[src/rtl/dehaze_pkg.sv]
// Shared constants and types for the dehazed-frame write path.
// The top-level module overrides the frame geometry through its own parameters.
package dehaze_pkg;

  localparam int IMG_W     = 640;
  localparam int IMG_H     = 480;
  localparam int ADDR_W    = 19;
  localparam int SKIP      = 8;
  localparam int FRAME_PIX = IMG_W * IMG_H;

  typedef struct packed {
    logic [7:0] r;
    logic [7:0] g;
    logic [7:0] b;
  } pixel_t;

  typedef enum logic [1:0] {
    IDLE,
    SKIPPING,
    WRITING,
    DONE
  } wr_state_e;

  // Packs a pixel into the RGB888 word layout used in the frame BRAM.
  function automatic logic [23:0] pixel_word(input pixel_t p);
    return {p.r, p.g, p.b};
  endfunction

endpackage

[src/rtl/frame_addr_gen.sv]
// Clear/increment counter with a terminal-count flag.
// Used both for the linear pixel address and for the pipeline-fill skip count.
module frame_addr_gen #(
  parameter int WIDTH = 19,
  parameter int TERM  = 0
) (
  input  logic             gen_clk,
  input  logic             rst,
  input  logic             clr,
  input  logic             inc,
  output logic [WIDTH-1:0] cnt,
  output logic             last
);

  localparam logic [WIDTH-1:0] TERM_V = WIDTH'(TERM);

  logic [WIDTH-1:0] cnt_reg;

  always_ff @(posedge gen_clk) begin
    if (rst || clr) begin
      cnt_reg <= '0;
    end else if (inc) begin
      cnt_reg <= cnt_reg + WIDTH'(1);
    end
  end

  assign cnt  = cnt_reg;
  assign last = (cnt_reg == TERM_V);

endmodule

[src/rtl/dehaze_frame_writer.sv]
// Captures one frame of restored RGB pixels into the output BRAM, dropping
// the restoration pipeline-fill beats, and reports a running 24-bit checksum.
module dehaze_frame_writer
  import dehaze_pkg::*;
#(
  parameter int IMG_W  = dehaze_pkg::IMG_W,
  parameter int IMG_H  = dehaze_pkg::IMG_H,
  parameter int ADDR_W = dehaze_pkg::ADDR_W,
  parameter int SKIP   = dehaze_pkg::SKIP
) (
  input  logic              gen_clk,
  input  logic              rst,
  input  logic              start,
  input  logic              in_valid,
  input  logic [7:0]        in_r,
  input  logic [7:0]        in_g,
  input  logic [7:0]        in_b,
  output logic              wr_en,
  output logic [ADDR_W-1:0] wr_addr,
  output logic [23:0]       wr_data,
  output logic              busy,
  output logic              frame_done,
  output logic [23:0]       checksum,
  output logic              err_drop
);

  localparam int FRAME_PIX = IMG_W * IMG_H;
  localparam int SKIP_W    = (SKIP > 1) ? $clog2(SKIP) : 1;

  wr_state_e         state_reg;
  logic              wr_en_reg;
  logic [ADDR_W-1:0] wr_addr_reg;
  logic [23:0]       wr_data_reg;
  logic              frame_done_reg;
  logic [23:0]       checksum_reg;
  logic              err_drop_reg;

  pixel_t            pix;
  logic [23:0]       pix_word;
  logic              arm;
  logic              skip_beat;
  logic              write_beat;
  logic [ADDR_W-1:0] pix_cnt;
  logic              pix_last;
  logic              skip_last;
  logic [SKIP_W-1:0] unused_skip_cnt;

  assign pix      = '{r: in_r, g: in_g, b: in_b};
  assign pix_word = pixel_word(pix);

  // start is only honoured between frames; while busy it is ignored.
  assign arm        = start && ((state_reg == IDLE) || (state_reg == DONE));
  assign skip_beat  = (state_reg == SKIPPING) && in_valid;
  assign write_beat = (state_reg == WRITING) && in_valid;

  frame_addr_gen #(
    .WIDTH(ADDR_W),
    .TERM (FRAME_PIX - 1)
  ) u_pix_cnt (
    .gen_clk(gen_clk),
    .rst    (rst),
    .clr    (arm),
    .inc    (write_beat),
    .cnt    (pix_cnt),
    .last   (pix_last)
  );

  generate
    if (SKIP > 0) begin : g_skip
      frame_addr_gen #(
        .WIDTH(SKIP_W),
        .TERM (SKIP - 1)
      ) u_skip_cnt (
        .gen_clk(gen_clk),
        .rst    (rst),
        .clr    (arm),
        .inc    (skip_beat),
        .cnt    (unused_skip_cnt),
        .last   (skip_last)
      );
    end else begin : g_no_skip
      assign unused_skip_cnt = '0;
      assign skip_last       = 1'b1;
    end
  endgenerate

  always_ff @(posedge gen_clk) begin
    if (rst) begin
      state_reg      <= IDLE;
      wr_en_reg      <= 1'b0;
      wr_addr_reg    <= '0;
      wr_data_reg    <= '0;
      frame_done_reg <= 1'b0;
      checksum_reg   <= '0;
      err_drop_reg   <= 1'b0;
    end else begin
      wr_en_reg      <= 1'b0;
      frame_done_reg <= 1'b0;
      case (state_reg)
        IDLE, DONE: begin
          if (start) begin
            state_reg    <= (SKIP > 0) ? SKIPPING : WRITING;
            checksum_reg <= '0;
            err_drop_reg <= 1'b0;
          end else if (in_valid) begin
            err_drop_reg <= 1'b1;
          end
        end
        SKIPPING: begin
          if (in_valid && skip_last) begin
            state_reg <= WRITING;
          end
        end
        WRITING: begin
          if (in_valid) begin
            wr_en_reg    <= 1'b1;
            wr_addr_reg  <= pix_cnt;
            wr_data_reg  <= pix_word;
            checksum_reg <= checksum_reg + pix_word;
            if (pix_last) begin
              frame_done_reg <= 1'b1;
              state_reg      <= DONE;
            end
          end
        end
        default: state_reg <= IDLE;
      endcase
    end
  end

  assign wr_en      = wr_en_reg;
  assign wr_addr    = wr_addr_reg;
  assign wr_data    = wr_data_reg;
  assign frame_done = frame_done_reg;
  assign checksum   = checksum_reg;
  assign err_drop   = err_drop_reg;
  assign busy       = (state_reg == SKIPPING) || (state_reg == WRITING);

endmodule

[config.mk]
export PLATFORM = asap7
export DESIGN_NAME = dehaze_frame_writer
export DESIGN_NICKNAME = d
export VERILOG_FILES = /design/src/rtl/dehaze_pkg.sv /design/src/rtl/frame_addr_gen.sv /design/src/rtl/dehaze_frame_writer.sv
export SDC_FILE = /design/constraint.sdc
export NUM_CORES = 1
export LEC_CHECK = 0
export ABC_AREA = 1
export BUFFER_PORTS_ARGS = -buffer_cell BUFx4_ASAP7_75t_R
export CORE_ASPECT_RATIO = 1.75
export CORE_MARGIN = 1.5
export CORE_UTILIZATION = 50
export CORNER = BC
export DETAILED_ROUTE_END_ITERATION = 10
export PLACE_DENSITY = 0.73
export SETUP_SLACK_MARGIN = 30.0
export SYNTH_ARGS = -nofsm -noshare
export SYNTH_HDL_FRONTEND = slang
export SYNTH_SLANG_ARGS = --single-unit
[constraint.sdc]
# times in ps, capacitances in fF
create_clock -name gen_clk -period 235 [get_ports gen_clk]
set_input_delay 11.75 -clock gen_clk [delete_from_list [all_inputs] [get_ports gen_clk]]
set_output_delay 11.75 -clock gen_clk [all_outputs]
set_load 0.5 [all_outputs]
==> run_summary.xml, run 1 <==
<?xml version="1.0" encoding="UTF-8"?>
<metrics>
  <group name="clock_network">
    <metric name="clkSlewWorstSetupHoldPaths" unit="ps">23</metric>
    <metric name="clk_latency" unit="ps">50</metric>
    <metric name="cts_tree" unit="">built</metric>
    <metric name="tritoncts.num_buffers" unit="">9</metric>
    <metric name="clock_tree_root_driver_cell" unit="">BUFx4</metric>
    <metric name="clock_tree.buffer_depth" unit="">2</metric>
    <metric name="clock_tree.htree_level_count" unit="">3</metric>
    <metric name="clock_sink_count" unit="">94</metric>
  </group>
  <group name="synthesis">
    <metric name="ys.flop_type" unit="">DFFHQNx1</metric>
    <metric name="yosys-top-cells-count" unit="">INVx1 (137), DFFHQNx1 (94), NAND2x1 (91), OA21x2 (77), AOI21x1 (60)</metric>
    <metric name="synth_largest_area_cell" unit="">DFFHQNx1</metric>
    <metric name="synth.net_count" unit="">796</metric>
    <metric name="postSynthCellCount" unit="">767</metric>
    <metric name="synth_area_leaders" unit="">DFFHQNx1 (31%), NAND2x1 (9.0%), OA21x2 (8.9%)</metric>
    <metric name="synth.yosys.warnings" unit="">1</metric>
    <metric name="syn_std_cell_area" unit="um2">88.0</metric>
    <metric name="synthesis.area_per_instance" unit="um2">0.115</metric>
    <metric name="synthMostInstantiatedCell" unit="">INVx1</metric>
    <metric name="yosys_register_bits" unit="">94</metric>
    <metric name="synth-async-reset-ratio" unit="%">0</metric>
    <metric name="synth.top_cell.area_share" unit="%">31.1</metric>
    <metric name="count_of_cell_types_in_the_netlist" unit="">40</metric>
    <metric name="synth-seq-area-share" unit="%">31.1</metric>
  </group>
  <group name="critical_path">
    <metric name="critPathLaunchType" unit="">flop</metric>
    <metric name="cp-end-kind" unit="">flop</metric>
    <metric name="slowest_delay" unit="ps">44</metric>
    <metric name="depth_of_the_most_critical_reg_to_reg_path" unit="">14</metric>
    <metric name="critical_path_required" unit="ps">273</metric>
    <metric name="timing.critical_path.buf_inv" unit="">3</metric>
    <metric name="worstPathArrival" unit="ps">260</metric>
    <metric name="crit-reg2reg-launch" unit="">checksum[0]$_SDFFE_PP0P_</metric>
    <metric name="crit_chain" unit="">INVx3 -&gt; NAND2x2 -&gt; INVx2 -&gt; FAx1 -&gt; INVx1 -&gt; NAND2x1 -&gt; NOR2x1 -&gt; OAI21x1 -&gt; NOR2x1 -&gt; OAI21x1 -&gt; NAND2x1 -&gt; AOI21x1 -&gt; NAND2x1 -&gt; AOI21x1</metric>
    <metric name="worst_path_most_repeated_cell" unit="">NAND2x1</metric>
    <metric name="critical_path_class" unit="">flop to flop</metric>
    <metric name="critPathTopFamily" unit="">simple AND/OR/NAND/NOR gates</metric>
    <metric name="highest_delay_cell_along_the_critical_path" unit="">DFFHQNx1</metric>
    <metric name="rrSetupSlack" unit="ps">13</metric>
    <metric name="worstReg2RegEnd" unit="">checksum[22]$_SDFFE_PP0P_</metric>
    <metric name="biggest_fanout_along_the_worst_timing_path" unit="">3</metric>
  </group>
  <group name="floorplan">
    <metric name="coreArea" unit="um2">173</metric>
    <metric name="area_enclosed_by_the_die_boundary" unit="um2">268</metric>
    <metric name="ioPinCount" unit="">99</metric>
    <metric name="die_width" unit="um">13.0</metric>
    <metric name="floorplan.initialDensity" unit="%">51.0</metric>
    <metric name="fp-row-count" unit="">64</metric>
    <metric name="dieHeight" unit="um">20.6</metric>
  </group>
  <group name="pwr">
    <metric name="report.power.total" unit="mW">1.51</metric>
    <metric name="leakagePower" unit="nW">77.0</metric>
    <metric name="power.density" unit="mW/mm2">13700</metric>
    <metric name="max-vdd-ir-drop" unit="uV">4830</metric>
  </group>
  <group name="sta">
    <metric name="finalSetupViolCount" unit="">0</metric>
    <metric name="worst_case_setup_margin_in_the_final_layout" unit="ps">12.9</metric>
    <metric name="highest_achievable_clock_rate" unit="GHz">4.50</metric>
    <metric name="worst_slew_margin_rel" unit="%">69.3</metric>
    <metric name="fin_crit_sh" unit="%">94.5</metric>
    <metric name="tightestPinTransition" unit="ps">98.2</metric>
    <metric name="finalHoldViolations" unit="">0</metric>
    <metric name="finalWorstPathRequiredPeriod" unit="ps">222</metric>
    <metric name="rsz0062_at_grt" unit="">true</metric>
    <metric name="clock_skew" unit="ps">3.36</metric>
    <metric name="slew_viol_final" unit="">0</metric>
    <metric name="tns" unit="ps">0</metric>
  </group>
  <group name="placement">
    <metric name="placed_cells_incl_taps" unit="">975</metric>
    <metric name="gp_congestion" unit="">0.576</metric>
    <metric name="placement.io_buffers" unit="">98</metric>
    <metric name="dp_worst_slack" unit="ps">12.0</metric>
    <metric name="total_half_perimeter_wirelength_after_legalization_and_detailed_placement" unit="mm">1.53</metric>
  </group>
  <group name="hold_path">
    <metric name="holdPathStages" unit="">3</metric>
    <metric name="hold_wc_startpoint" unit="">rst</metric>
    <metric name="hold_class" unit="">primary input to flop</metric>
    <metric name="worstHoldEndpoint" unit="">wr_addr[0]$_SDFFE_PP0P_</metric>
  </group>
  <group name="global_route">
    <metric name="global_route.usage.total" unit="%">9.27</metric>
    <metric name="grt_start_max_net_pins" unit="">54</metric>
    <metric name="first_global_vias" unit="">6841</metric>
    <metric name="grt_first_pass_wirelength" unit="mm">3.19</metric>
    <metric name="globalRoute.totalOverflow" unit="">0</metric>
  </group>
  <group name="route">
    <metric name="final_wl" unit="mm">2.02</metric>
    <metric name="via_count" unit="">6777</metric>
    <metric name="detail-route-antenna-nets" unit="">0</metric>
    <metric name="drt-wirelength-per-cell" unit="um">1.87</metric>
    <metric name="number_of_iterations_in_the_first_detailed_routing_pass" unit="">3</metric>
    <metric name="drt_iter0_markers" unit="">53</metric>
    <metric name="post-route-drc-count" unit="">0</metric>
    <metric name="avgViaCountPerCell" unit="">6.28</metric>
  </group>
  <group name="outcome">
    <metric name="status" unit="">finished, final reports clean</metric>
  </group>
  <group name="job">
    <metric name="max_capacitance_violation_count" unit="">0</metric>
  </group>
  <group name="cells_and_area">
    <metric name="antenna-diode-count" unit="">0</metric>
    <metric name="area_growth_syn_to_layout" unit="%">25.3</metric>
    <metric name="layoutNonFillerInstCount" unit="">1079</metric>
    <metric name="drive_gt1_share" unit="%">42.8</metric>
    <metric name="post_layout_nets" unit="">975</metric>
  </group>
</metrics>
## timing repair
action / CTS / global route
hold buffers: 52 / 0
pin swaps: 30 / 34
hold endpoints to repair: 35 / 0
setup endpoints to repair: 45 / 23
gates cloned: 0 / 0
gates resized for setup: 20 / 4
setup buffers: 21 / 15
## area by class of cell
class | count | area, um2
well taps | 128 | 3.73
inverters | 155 | 7.25
clock buffers | 11 | 1.39
multi-input cells | 493 | 51.8
clock inverters | 5 | 0.671
fillers | 895 | 62.3
flip-flops and latches | 94 | 27.5
repair buffers | 193 | 17.9
## worst max path at each step
stage                                   startpoint                   endpoint  slack, ps  depth (start not counted)
final                     checksum[0]$_SDFFE_PP0P_  checksum[22]$_SDFFE_PP0P_         13                         14
after floorplan           checksum[0]$_SDFFE_PP0P_  checksum[22]$_SDFFE_PP0P_         25                         14
after detailed placement  checksum[0]$_SDFFE_PP0P_  checksum[22]$_SDFFE_PP0P_         12                         14
after global routing      checksum[0]$_SDFFE_PP0P_  checksum[22]$_SDFFE_PP0P_          5                         14
after CTS                 checksum[0]$_SDFFE_PP0P_  checksum[18]$_SDFFE_PP0P_         12                         14
after global placement    checksum[0]$_SDFFE_PP0P_  checksum[22]$_SDFFE_PP0P_         17                         14
## tightest hold or removal path, stage by stage
cell and delay, ps:
BUFx4 15, BUFx3 27, AOI21x1 10
## cell families after synthesis
logic type                 synth area share [%]
buffers and inverters                      10.5
and+or+nand+nor                            23.4
DFF                                        31.1
xor gates and xnor gates                   6.11
adders and majority gates                 0.381
AOI/OAI and AO/OA                          28.4
## placed cells by master, fill, tap and decap left out, types with 2 or more instances in the layout
master / count
AND2x2: 30
AND2x4: 2
AND3x1: 26
AND4x1: 3
AO21x1: 36
AO32x1: 4
AOI211x1: 2
AOI21x1: 60
BUFx12: 2
BUFx2: 52
BUFx3: 38
BUFx4: 107
BUFx6f: 4
DFFHQNx1: 87
DFFHQNx2: 7
INVx1: 133
INVx2: 15
INVx3: 7
INVx5: 3
NAND2x1: 87
NAND2x2: 11
NOR2x1: 52
NOR2x2: 5
OA211x2: 9
OA21x2: 77
OAI21x1: 41
OR2x2: 5
XNOR2x1: 4
XNOR2x2: 13
XOR2x1: 2
XOR2x2: 14
## report_power, final
group / internal (mW) / switching (mW) / total (mW)
logic: 0.218 / 0.228 / 0.446
registers: 0.648 / 0.0163 / 0.664
clock network: 0.165 / 0.231 / 0.396
total: 1.03 / 0.475 / 1.51
## metrics by stage
step           util [%]  instance area (um2)  hold WS [ps]
3_5_place_dp       58.2                  100          35.5
2_1_floorplan         -                 88.0          17.3
6_report           63.9                  110          3.38
3_3_place_gp       58.2                  100          35.4
4_1_cts            63.0                  109          2.05
5_1_grt            63.9                  110          1.88
## routing by layer
layer  up-vias  GRT usage [%]  wire (um)
M7           -              0          0
M3         267           23.5       1230
M2        3671           15.3        616
M1        2762              -          -
M4          77           2.17        103
M6           0              0          0
M5           0           2.77         72
Power figures use the tool's default switching activity.
==> inputs of run 2 (changes only) <==
PLACE_DENSITY = 0.75   (was 0.73)
clock period = 185 ps   (was 235 ps; I/O delays follow)
==> run_summary.xml, run 2 (synthesized netlist as in run 1, its figures left out) <==
<?xml version="1.0" encoding="UTF-8"?>
<metrics>
  <group name="outcome">
    <metric name="status" unit="">finished, violations left</metric>
    <metric name="violations_in_the_final_reports" unit="">setup timing</metric>
  </group>
  <group name="route">
    <metric name="detail-route-antenna-nets" unit="">0</metric>
    <metric name="number_of_iterations_in_the_first_detailed_routing_pass" unit="">4</metric>
    <metric name="via_count" unit="">7453</metric>
    <metric name="final_wl" unit="mm">2.30</metric>
    <metric name="drt_iter0_markers" unit="">101</metric>
    <metric name="avgViaCountPerCell" unit="">6.22</metric>
    <metric name="post-route-drc-count" unit="">0</metric>
    <metric name="drt-wirelength-per-cell" unit="um">1.92</metric>
    <metric name="route.layer.m2.wl" unit="um">654</metric>
    <metric name="wl_m3" unit="mm">1.41</metric>
    <metric name="total_length_of_routed_m4_wires" unit="um">135</metric>
  </group>
  <group name="sta">
    <metric name="highest_achievable_clock_rate" unit="GHz">4.58</metric>
    <metric name="clock_skew" unit="ps">4.75</metric>
    <metric name="tightestPinTransition" unit="ps">83.0</metric>
    <metric name="finalHoldViolations" unit="">0</metric>
    <metric name="slew_viol_final" unit="">0</metric>
    <metric name="fin_crit_sh" unit="%">118</metric>
    <metric name="worst_slew_margin_rel" unit="%">74.1</metric>
    <metric name="finalWorstPathRequiredPeriod" unit="ps">218</metric>
    <metric name="finalSetupViolCount" unit="">56</metric>
    <metric name="worst_case_setup_margin_in_the_final_layout" unit="ps">-33.3</metric>
    <metric name="rsz0062_at_grt" unit="">true</metric>
  </group>
  <group name="critical_path">
    <metric name="critPathLaunchType" unit="">flop</metric>
    <metric name="rrSetupSlack" unit="ps">-33</metric>
    <metric name="setup.worst_path.start" unit="">checksum[0]$_SDFFE_PP0P_</metric>
    <metric name="timing.critical_path.buf_inv" unit="">3</metric>
    <metric name="depth_of_the_most_critical_reg_to_reg_path" unit="">14</metric>
    <metric name="crit-reg2reg-launch" unit="">checksum[0]$_SDFFE_PP0P_</metric>
    <metric name="critical_path_required" unit="ps">222</metric>
    <metric name="worstReg2RegEnd" unit="">checksum[22]$_SDFFE_PP0P_</metric>
    <metric name="biggest_fanout_along_the_worst_timing_path" unit="">3</metric>
    <metric name="critPathTopFamily" unit="">simple AND/OR/NAND/NOR gates</metric>
    <metric name="highest_delay_cell_along_the_critical_path" unit="">DFFHQNx1</metric>
    <metric name="cp_endpoint" unit="">checksum[22]$_SDFFE_PP0P_</metric>
    <metric name="critical_path_class" unit="">flop to flop</metric>
    <metric name="worst_path_most_repeated_cell" unit="">NAND2x1</metric>
    <metric name="critical_path_cell_count" unit="">14</metric>
    <metric name="cp-end-kind" unit="">flop</metric>
    <metric name="worstPathArrival" unit="ps">255</metric>
    <metric name="crit_chain" unit="">INVx3 -&gt; NAND2x2 -&gt; INVx2 -&gt; FAx1 -&gt; INVx1 -&gt; NAND2x1 -&gt; NOR2x1 -&gt; OAI21x1 -&gt; NOR2x1 -&gt; OAI21x1 -&gt; NAND2x1 -&gt; AOI21x1 -&gt; NAND2x1 -&gt; AOI21x1</metric>
    <metric name="slowest_delay" unit="ps">44</metric>
  </group>
  <group name="cells_and_area">
    <metric name="layoutNonFillerInstCount" unit="">1198</metric>
    <metric name="multi_input_area" unit="um2">53.1</metric>
    <metric name="seqCellArea" unit="um2">27.5</metric>
    <metric name="antenna-diode-count" unit="">0</metric>
    <metric name="fillers" unit="">813</metric>
    <metric name="post_layout_nets" unit="">1094</metric>
    <metric name="area_growth_syn_to_layout" unit="%">43.2</metric>
    <metric name="post-route-util" unit="%">73.0</metric>
    <metric name="drive_gt1_share" unit="%">50.7</metric>
    <metric name="most_frequent_cells_in_the_layout" unit="">INVx1 (129), BUFx3 (116), BUFx4 (93), DFFHQNx1 (87), NAND2x1 (83)</metric>
    <metric name="mostFrequentLayoutCell" unit="">INVx1</metric>
  </group>
  <group name="job">
    <metric name="max_capacitance_violation_count" unit="">0</metric>
  </group>
  <group name="clock_network">
    <metric name="clock_tree.buffer_depth" unit="">2</metric>
    <metric name="tritoncts.num_buffers" unit="">9</metric>
    <metric name="clk_latency" unit="ps">52</metric>
    <metric name="cts_tree" unit="">built</metric>
    <metric name="clkSlewWorstSetupHoldPaths" unit="ps">26</metric>
    <metric name="clock_tree_root_driver_cell" unit="">BUFx4</metric>
    <metric name="clock_tree.htree_level_count" unit="">3</metric>
    <metric name="clock_sink_count" unit="">94</metric>
  </group>
  <group name="pwr">
    <metric name="leakagePower" unit="nW">98.6</metric>
    <metric name="internal_power" unit="mW">1.41</metric>
    <metric name="switching_share" unit="%">32.0</metric>
    <metric name="power.clock.fraction" unit="%">24.4</metric>
    <metric name="power.density" unit="mW/mm2">16400</metric>
    <metric name="sequentialPowerShare" unit="%">40.8</metric>
    <metric name="power_spent_charging_and_discharging_nets" unit="uW">663</metric>
    <metric name="max-vdd-ir-drop" unit="uV">5480</metric>
    <metric name="p_comb_share" unit="%">34.8</metric>
  </group>
  <group name="placement">
    <metric name="placed_cells_incl_taps" unit="">1074</metric>
    <metric name="total_half_perimeter_wirelength_after_legalization_and_detailed_placement" unit="mm">1.67</metric>
    <metric name="gp_congestion" unit="">0.569</metric>
    <metric name="dp_worst_slack" unit="ps">-33.6</metric>
    <metric name="placement.io_buffers" unit="">98</metric>
  </group>
  <group name="global_route">
    <metric name="grt_first_pass_wirelength" unit="mm">3.51</metric>
    <metric name="grt_start_max_net_pins" unit="">26</metric>
    <metric name="global_route.usage.total" unit="%">10.2</metric>
    <metric name="first_global_vias" unit="">7397</metric>
    <metric name="globalRoute.totalOverflow" unit="">0</metric>
  </group>
  <group name="floorplan">
    <metric name="coreArea" unit="um2">173</metric>
    <metric name="area_enclosed_by_the_die_boundary" unit="um2">268</metric>
    <metric name="dieHeight" unit="um">20.6</metric>
    <metric name="floorplan.initialDensity" unit="%">51.0</metric>
    <metric name="ioPinCount" unit="">99</metric>
    <metric name="die_width" unit="um">13.0</metric>
    <metric name="fp-row-count" unit="">64</metric>
  </group>
  <group name="hold_path">
    <metric name="hold_class" unit="">primary input to flop</metric>
  </group>
</metrics>
## run 2: cell count changes in the layout (fill, tap and decap cells not counted), sizes merged
| cell | before | now |
|---|---|---|
| BUF | 204 | 322 |
| INV | 159 | 160 |
## run 2: metrics by stage
step / hold WS, ps / instance area, um2 / power, mW / setup TNS [ps]
2_1_floorplan: 14.8 / 89.2 / 1.26 / -174
3_3_place_gp: 32.9 / 110 / 1.45 / -316
3_5_place_dp: 33.2 / 110 / 1.46 / -368
4_1_cts: 0.740 / 121 / 2.02 / -407
5_1_grt: 0.273 / 126 / 2.11 / -827
6_report: 1.71 / 126 / 2.07 / -544
## run 2: power by group through the flow
| stage | combinational, mW | clock [mW] | sequential (mW) |
|---|---|---|---|
| after floorplan | 0.390 | 0 | 0.874 |
| after global placement | 0.577 | 0 | 0.874 |
| after detailed placement | 0.584 | 0 | 0.875 |
| after CTS | 0.670 | 0.504 | 0.844 |
| after global routing | 0.744 | 0.524 | 0.846 |
| final | 0.720 | 0.504 | 0.844 |
## run 2: cell type report
| class | count | share of cell area [%] |
|---|---|---|
| clock buffers | 11 | 1.01 |
| clock inverters | 5 | 0.625 |
| inverters | 155 | 5.90 |
| multi-input cells | 493 | 42.1 |
| flip-flops and latches | 94 | 21.8 |
| well taps | 128 | 2.96 |
| repair buffers | 311 | 25.5 |
| repair inverters | 1 | 0.0578 |
## run 2: worst min path at each step
stage	slack, ps	cells past startpoint	endpoint	from
after global routing	0.3	4	wr_data[15]$_SDFFE_PP0P_	in_g[7]
final	2	4	wr_data[15]$_SDFFE_PP0P_	in_g[7]
after CTS	0.7	4	wr_data[16]$_SDFFE_PP0P_	in_r[0]
after global placement	33	2	wr_data[23]$_SDFFE_PP0P_	in_r[7]
after floorplan	15	1	wr_data[0]$_SDFFE_PP0P_	in_b[0]
after detailed placement	33	2	wr_data[23]$_SDFFE_PP0P_	in_r[7]
## run 2: timing repair
item | 4_1_cts | 5_1_grt
endpoints found under the setup margin | 101 | 106
setup buffers | 27 | 25
hold endpoints to repair | 29 | 0
hold buffers | 50 | 0
cloned | 4 | 2
pin swaps | 51 | 41
resized for setup | 71 | 54
## run 2: metal layers
metal	track usage (%)	vias up	part of all wire (%)
M7	0	-	0
M6	0	0	0
M5	3.18	0	4.0
M4	1.90	97	5.9
M3	25.8	343	62
M2	17.2	4012	28
M1	-	3001	-
## run 2: worst min-delay path, cell delays in order
cell,delay (ps)
BUFx2,11
BUFx4,19
BUFx2,13
OA21x2,16
==> inputs of run 3 (changes only) <==
ABC_AREA = unset   (was 1)
PLACE_DENSITY = 0.76   (was 0.75)
==> run_summary.xml, run 3 <==
<?xml version="1.0" encoding="UTF-8"?>
<metrics>
  <group name="clock_network">
    <metric name="clk_latency" unit="ps">52</metric>
    <metric name="cts_tree" unit="">built</metric>
    <metric name="clkSlewWorstSetupHoldPaths" unit="ps">23</metric>
    <metric name="clock_tree.buffer_depth" unit="">2</metric>
    <metric name="clock_sink_count" unit="">94</metric>
    <metric name="clock_tree.htree_level_count" unit="">3</metric>
    <metric name="clock_tree_root_driver_cell" unit="">BUFx4</metric>
    <metric name="tritoncts.num_buffers" unit="">9</metric>
  </group>
  <group name="synthesis">
    <metric name="synth.top_cell.area_share" unit="%">33.3</metric>
    <metric name="synth.yosys.warnings" unit="">1</metric>
    <metric name="count_of_cell_types_in_the_netlist" unit="">35</metric>
    <metric name="synth.net_count" unit="">699</metric>
    <metric name="synth_largest_area_cell" unit="">DFFHQNx1</metric>
    <metric name="postSynthCellCount" unit="">670</metric>
    <metric name="synth_area_leaders" unit="">DFFHQNx1 (33%), OA211x2 (8.5%), NAND2x1 (8.3%)</metric>
    <metric name="yosys_register_bits" unit="">94</metric>
    <metric name="syn_std_cell_area" unit="um2">82.3</metric>
    <metric name="synthMostInstantiatedCell" unit="">INVx1</metric>
    <metric name="yosys-top-cells-count" unit="">INVx1 (98), DFFHQNx1 (94), NAND2x1 (78), OA211x2 (60), AND2x2 (41)</metric>
    <metric name="synth-seq-area-share" unit="%">33.3</metric>
    <metric name="synthesis.area_per_instance" unit="um2">0.123</metric>
    <metric name="synth-async-reset-ratio" unit="%">0</metric>
    <metric name="ys.flop_type" unit="">DFFHQNx1</metric>
  </group>
  <group name="route">
    <metric name="detail-route-antenna-nets" unit="">0</metric>
    <metric name="via_count" unit="">7414</metric>
    <metric name="post-route-drc-count" unit="">0</metric>
    <metric name="wl_m3" unit="mm">1.39</metric>
    <metric name="drt_iter0_markers" unit="">93</metric>
    <metric name="route.layer.m2.wl" unit="um">683</metric>
    <metric name="number_of_iterations_in_the_first_detailed_routing_pass" unit="">4</metric>
    <metric name="avgViaCountPerCell" unit="">6.70</metric>
    <metric name="final_wl" unit="mm">2.34</metric>
    <metric name="total_length_of_routed_m4_wires" unit="um">172</metric>
    <metric name="drt-wirelength-per-cell" unit="um">2.11</metric>
  </group>
  <group name="sta">
    <metric name="worst_slew_margin_rel" unit="%">81.2</metric>
    <metric name="worst_case_setup_margin_in_the_final_layout" unit="ps">-90.3</metric>
    <metric name="fin_crit_sh" unit="%">149</metric>
    <metric name="slew_viol_final" unit="">0</metric>
    <metric name="tns" unit="ps">-1866</metric>
    <metric name="tightestPinTransition" unit="ps">60.2</metric>
    <metric name="finalHoldViolations" unit="">0</metric>
    <metric name="finalSetupViolCount" unit="">44</metric>
    <metric name="rsz0062_at_grt" unit="">true</metric>
    <metric name="clock_skew" unit="ps">5.48</metric>
    <metric name="timing.hold.ws" unit="ps">2.31</metric>
    <metric name="highest_achievable_clock_rate" unit="GHz">3.63</metric>
    <metric name="finalWorstPathRequiredPeriod" unit="ps">275</metric>
  </group>
  <group name="pwr">
    <metric name="internal_power" unit="mW">1.55</metric>
    <metric name="power_spent_charging_and_discharging_nets" unit="uW">632</metric>
    <metric name="max-vdd-ir-drop" unit="uV">9520</metric>
    <metric name="sequentialPowerShare" unit="%">38.7</metric>
    <metric name="leakagePower" unit="nW">103</metric>
    <metric name="power.density" unit="mW/mm2">17600</metric>
    <metric name="p_comb_share" unit="%">35.1</metric>
    <metric name="switching_share" unit="%">29.0</metric>
    <metric name="power.clock.fraction" unit="%">26.2</metric>
  </group>
  <group name="placement">
    <metric name="placement.io_buffers" unit="">98</metric>
    <metric name="gp_congestion" unit="">0.574</metric>
    <metric name="total_half_perimeter_wirelength_after_legalization_and_detailed_placement" unit="mm">1.60</metric>
  </group>
  <group name="outcome">
    <metric name="status" unit="">finished, violations left</metric>
    <metric name="violations_in_the_final_reports" unit="">setup timing</metric>
  </group>
  <group name="critical_path">
    <metric name="critPathLaunchType" unit="">flop</metric>
    <metric name="cp-end-kind" unit="">flop</metric>
    <metric name="worstPathArrival" unit="ps">324</metric>
    <metric name="rrSetupSlack" unit="ps">-90</metric>
    <metric name="critical_path_required" unit="ps">234</metric>
    <metric name="biggest_fanout_along_the_worst_timing_path" unit="">3</metric>
    <metric name="critical_path_class" unit="">flop to flop</metric>
  </group>
  <group name="floorplan">
    <metric name="ioPinCount" unit="">99</metric>
    <metric name="die_width" unit="um">12.7</metric>
    <metric name="floorplan.initialDensity" unit="%">50.9</metric>
    <metric name="dieHeight" unit="um">20.0</metric>
    <metric name="area_enclosed_by_the_die_boundary" unit="um2">254</metric>
    <metric name="coreArea" unit="um2">162</metric>
    <metric name="fp-row-count" unit="">62</metric>
  </group>
  <group name="hold_path">
    <metric name="hold_class" unit="">primary input to flop</metric>
  </group>
  <group name="cells_and_area">
    <metric name="mostFrequentLayoutCell" unit="">BUFx3</metric>
    <metric name="antenna-diode-count" unit="">0</metric>
    <metric name="area_growth_syn_to_layout" unit="%">50.6</metric>
    <metric name="post_layout_nets" unit="">1008</metric>
    <metric name="drive_gt1_share" unit="%">60.5</metric>
    <metric name="most_frequent_cells_in_the_layout" unit="">BUFx3 (152), BUFx4 (98), DFFHQNx1 (94), INVx1 (80), OA211x2 (60)</metric>
  </group>
  <group name="global_route">
    <metric name="grt_first_pass_wirelength" unit="mm">3.44</metric>
    <metric name="grt_start_max_net_pins" unit="">59</metric>
    <metric name="global_route.usage.total" unit="%">10.3</metric>
    <metric name="first_global_vias" unit="">7254</metric>
    <metric name="globalRoute.totalOverflow" unit="">0</metric>
  </group>
  <group name="job">
    <metric name="max_capacitance_violation_count" unit="">0</metric>
  </group>
</metrics>
-- run 3: cell types whose count changed after synthesis, sizes merged, moves of 20 or more --
cell / before / now
INV: 155 / 98
AOI21: 60 / 8
OA21: 77 / 26
OA211: 9 / 60
NOR2: 57 / 16
OAI21: 41 / 13
OR3: 0 / 23
NAND2: 98 / 78
-- run 3: critical path, cell delays in order, from the launching register on --
cell and delay [ps]:
DFFHQNx1 44, INVx2 10, AND2x4 15, FAx1 15, INVx1 10, MAJx2 19
AOI211x1 23, OA31x2 27, BUFx6f 14, OR4x1 23, NAND2x1 14, AOI221x1 19
AND4x1 19, OR3x1 19
-- run 3: cell families (layout without fill, tap and decap cells) --
group | after synthesis | in the layout | synth area share (%)
AOI/OAI and AO/OA | 164 | 164 | 23.5
xor gates and xnor gates | 41 | 41 | 7.99
adders and majority gates | 12 | 12 | 2.00
buffers and inverters | 126 | 438 | 7.69
DFF | 94 | 94 | 33.3
and+or+nand+nor | 233 | 234 | 25.6
-- run 3: power by group through the flow --
stage,Clock [mW],Sequential [mW],Combinational [mW]
floorplan,0,0.875,0.396
global placement,0,0.872,0.636
detailed placement,0,0.873,0.642
CTS,0.568,0.841,0.713
global route,0.589,0.845,0.786
finish,0.570,0.843,0.764
-- run 3: metrics by stage --
stage	cell area (um2)	power, mW	setup slack (ps)	util (%)	std cells
4_1_cts	119	2.12	-86.5	73.7	1082
6_report	124	2.18	-90.3	76.6	1107
5_1_grt	124	2.22	-94.6	76.6	1107
3_3_place_gp	108	1.51	-87.2	66.9	1010
2_1_floorplan	85.6	1.27	-107	-	670
3_5_place_dp	108	1.52	-90.2	66.9	1010
-- run 3: worst paths after layout --
kind                                          from                                     to  cells after the start
min                                        in_r[0]              checksum[16]$_SDFFE_PP0P_                      5
max reg2reg               checksum[0]$_SDFFE_PP0P_              checksum[20]$_SDFFE_PP0P_                     13
min reg2reg  g_skip.u_skip_cnt.cnt[1]$_SDFFE_PP0P_  g_skip.u_skip_cnt.cnt[1]$_SDFFE_PP0P_                      2
max                       checksum[0]$_SDFFE_PP0P_              checksum[20]$_SDFFE_PP0P_                     13
-- run 3: what timing repair did --
item	in CTS	in global routing
hold endpoints to repair	21	1
hold buffers	23	1
pin swaps	77	48
gates resized for setup	89	55
gates cloned	7	6
setup endpoints to repair	101	107
setup buffers	27	18
-- run 3: area by class of cell --
cell class | count | area, um2
timing repair buffer | 325 | 34.4
inverter | 98 | 4.58
fill | 703 | 37.8
multi-input combinational | 451 | 51.5
clock buffer | 11 | 1.79
sequential | 94 | 27.4
tap | 124 | 3.62
clock inverter | 4 | 0.598
-- run 3: routing by layer --
metal	GRT usage, %	up-vias	share of wire [%]
M7	0	-	0
M1	-	2886	-
M5	3.16	0	3.8
M2	17.7	4009	29
M3	25.9	420	60
M4	2.21	99	7.4
M6	0	0	0
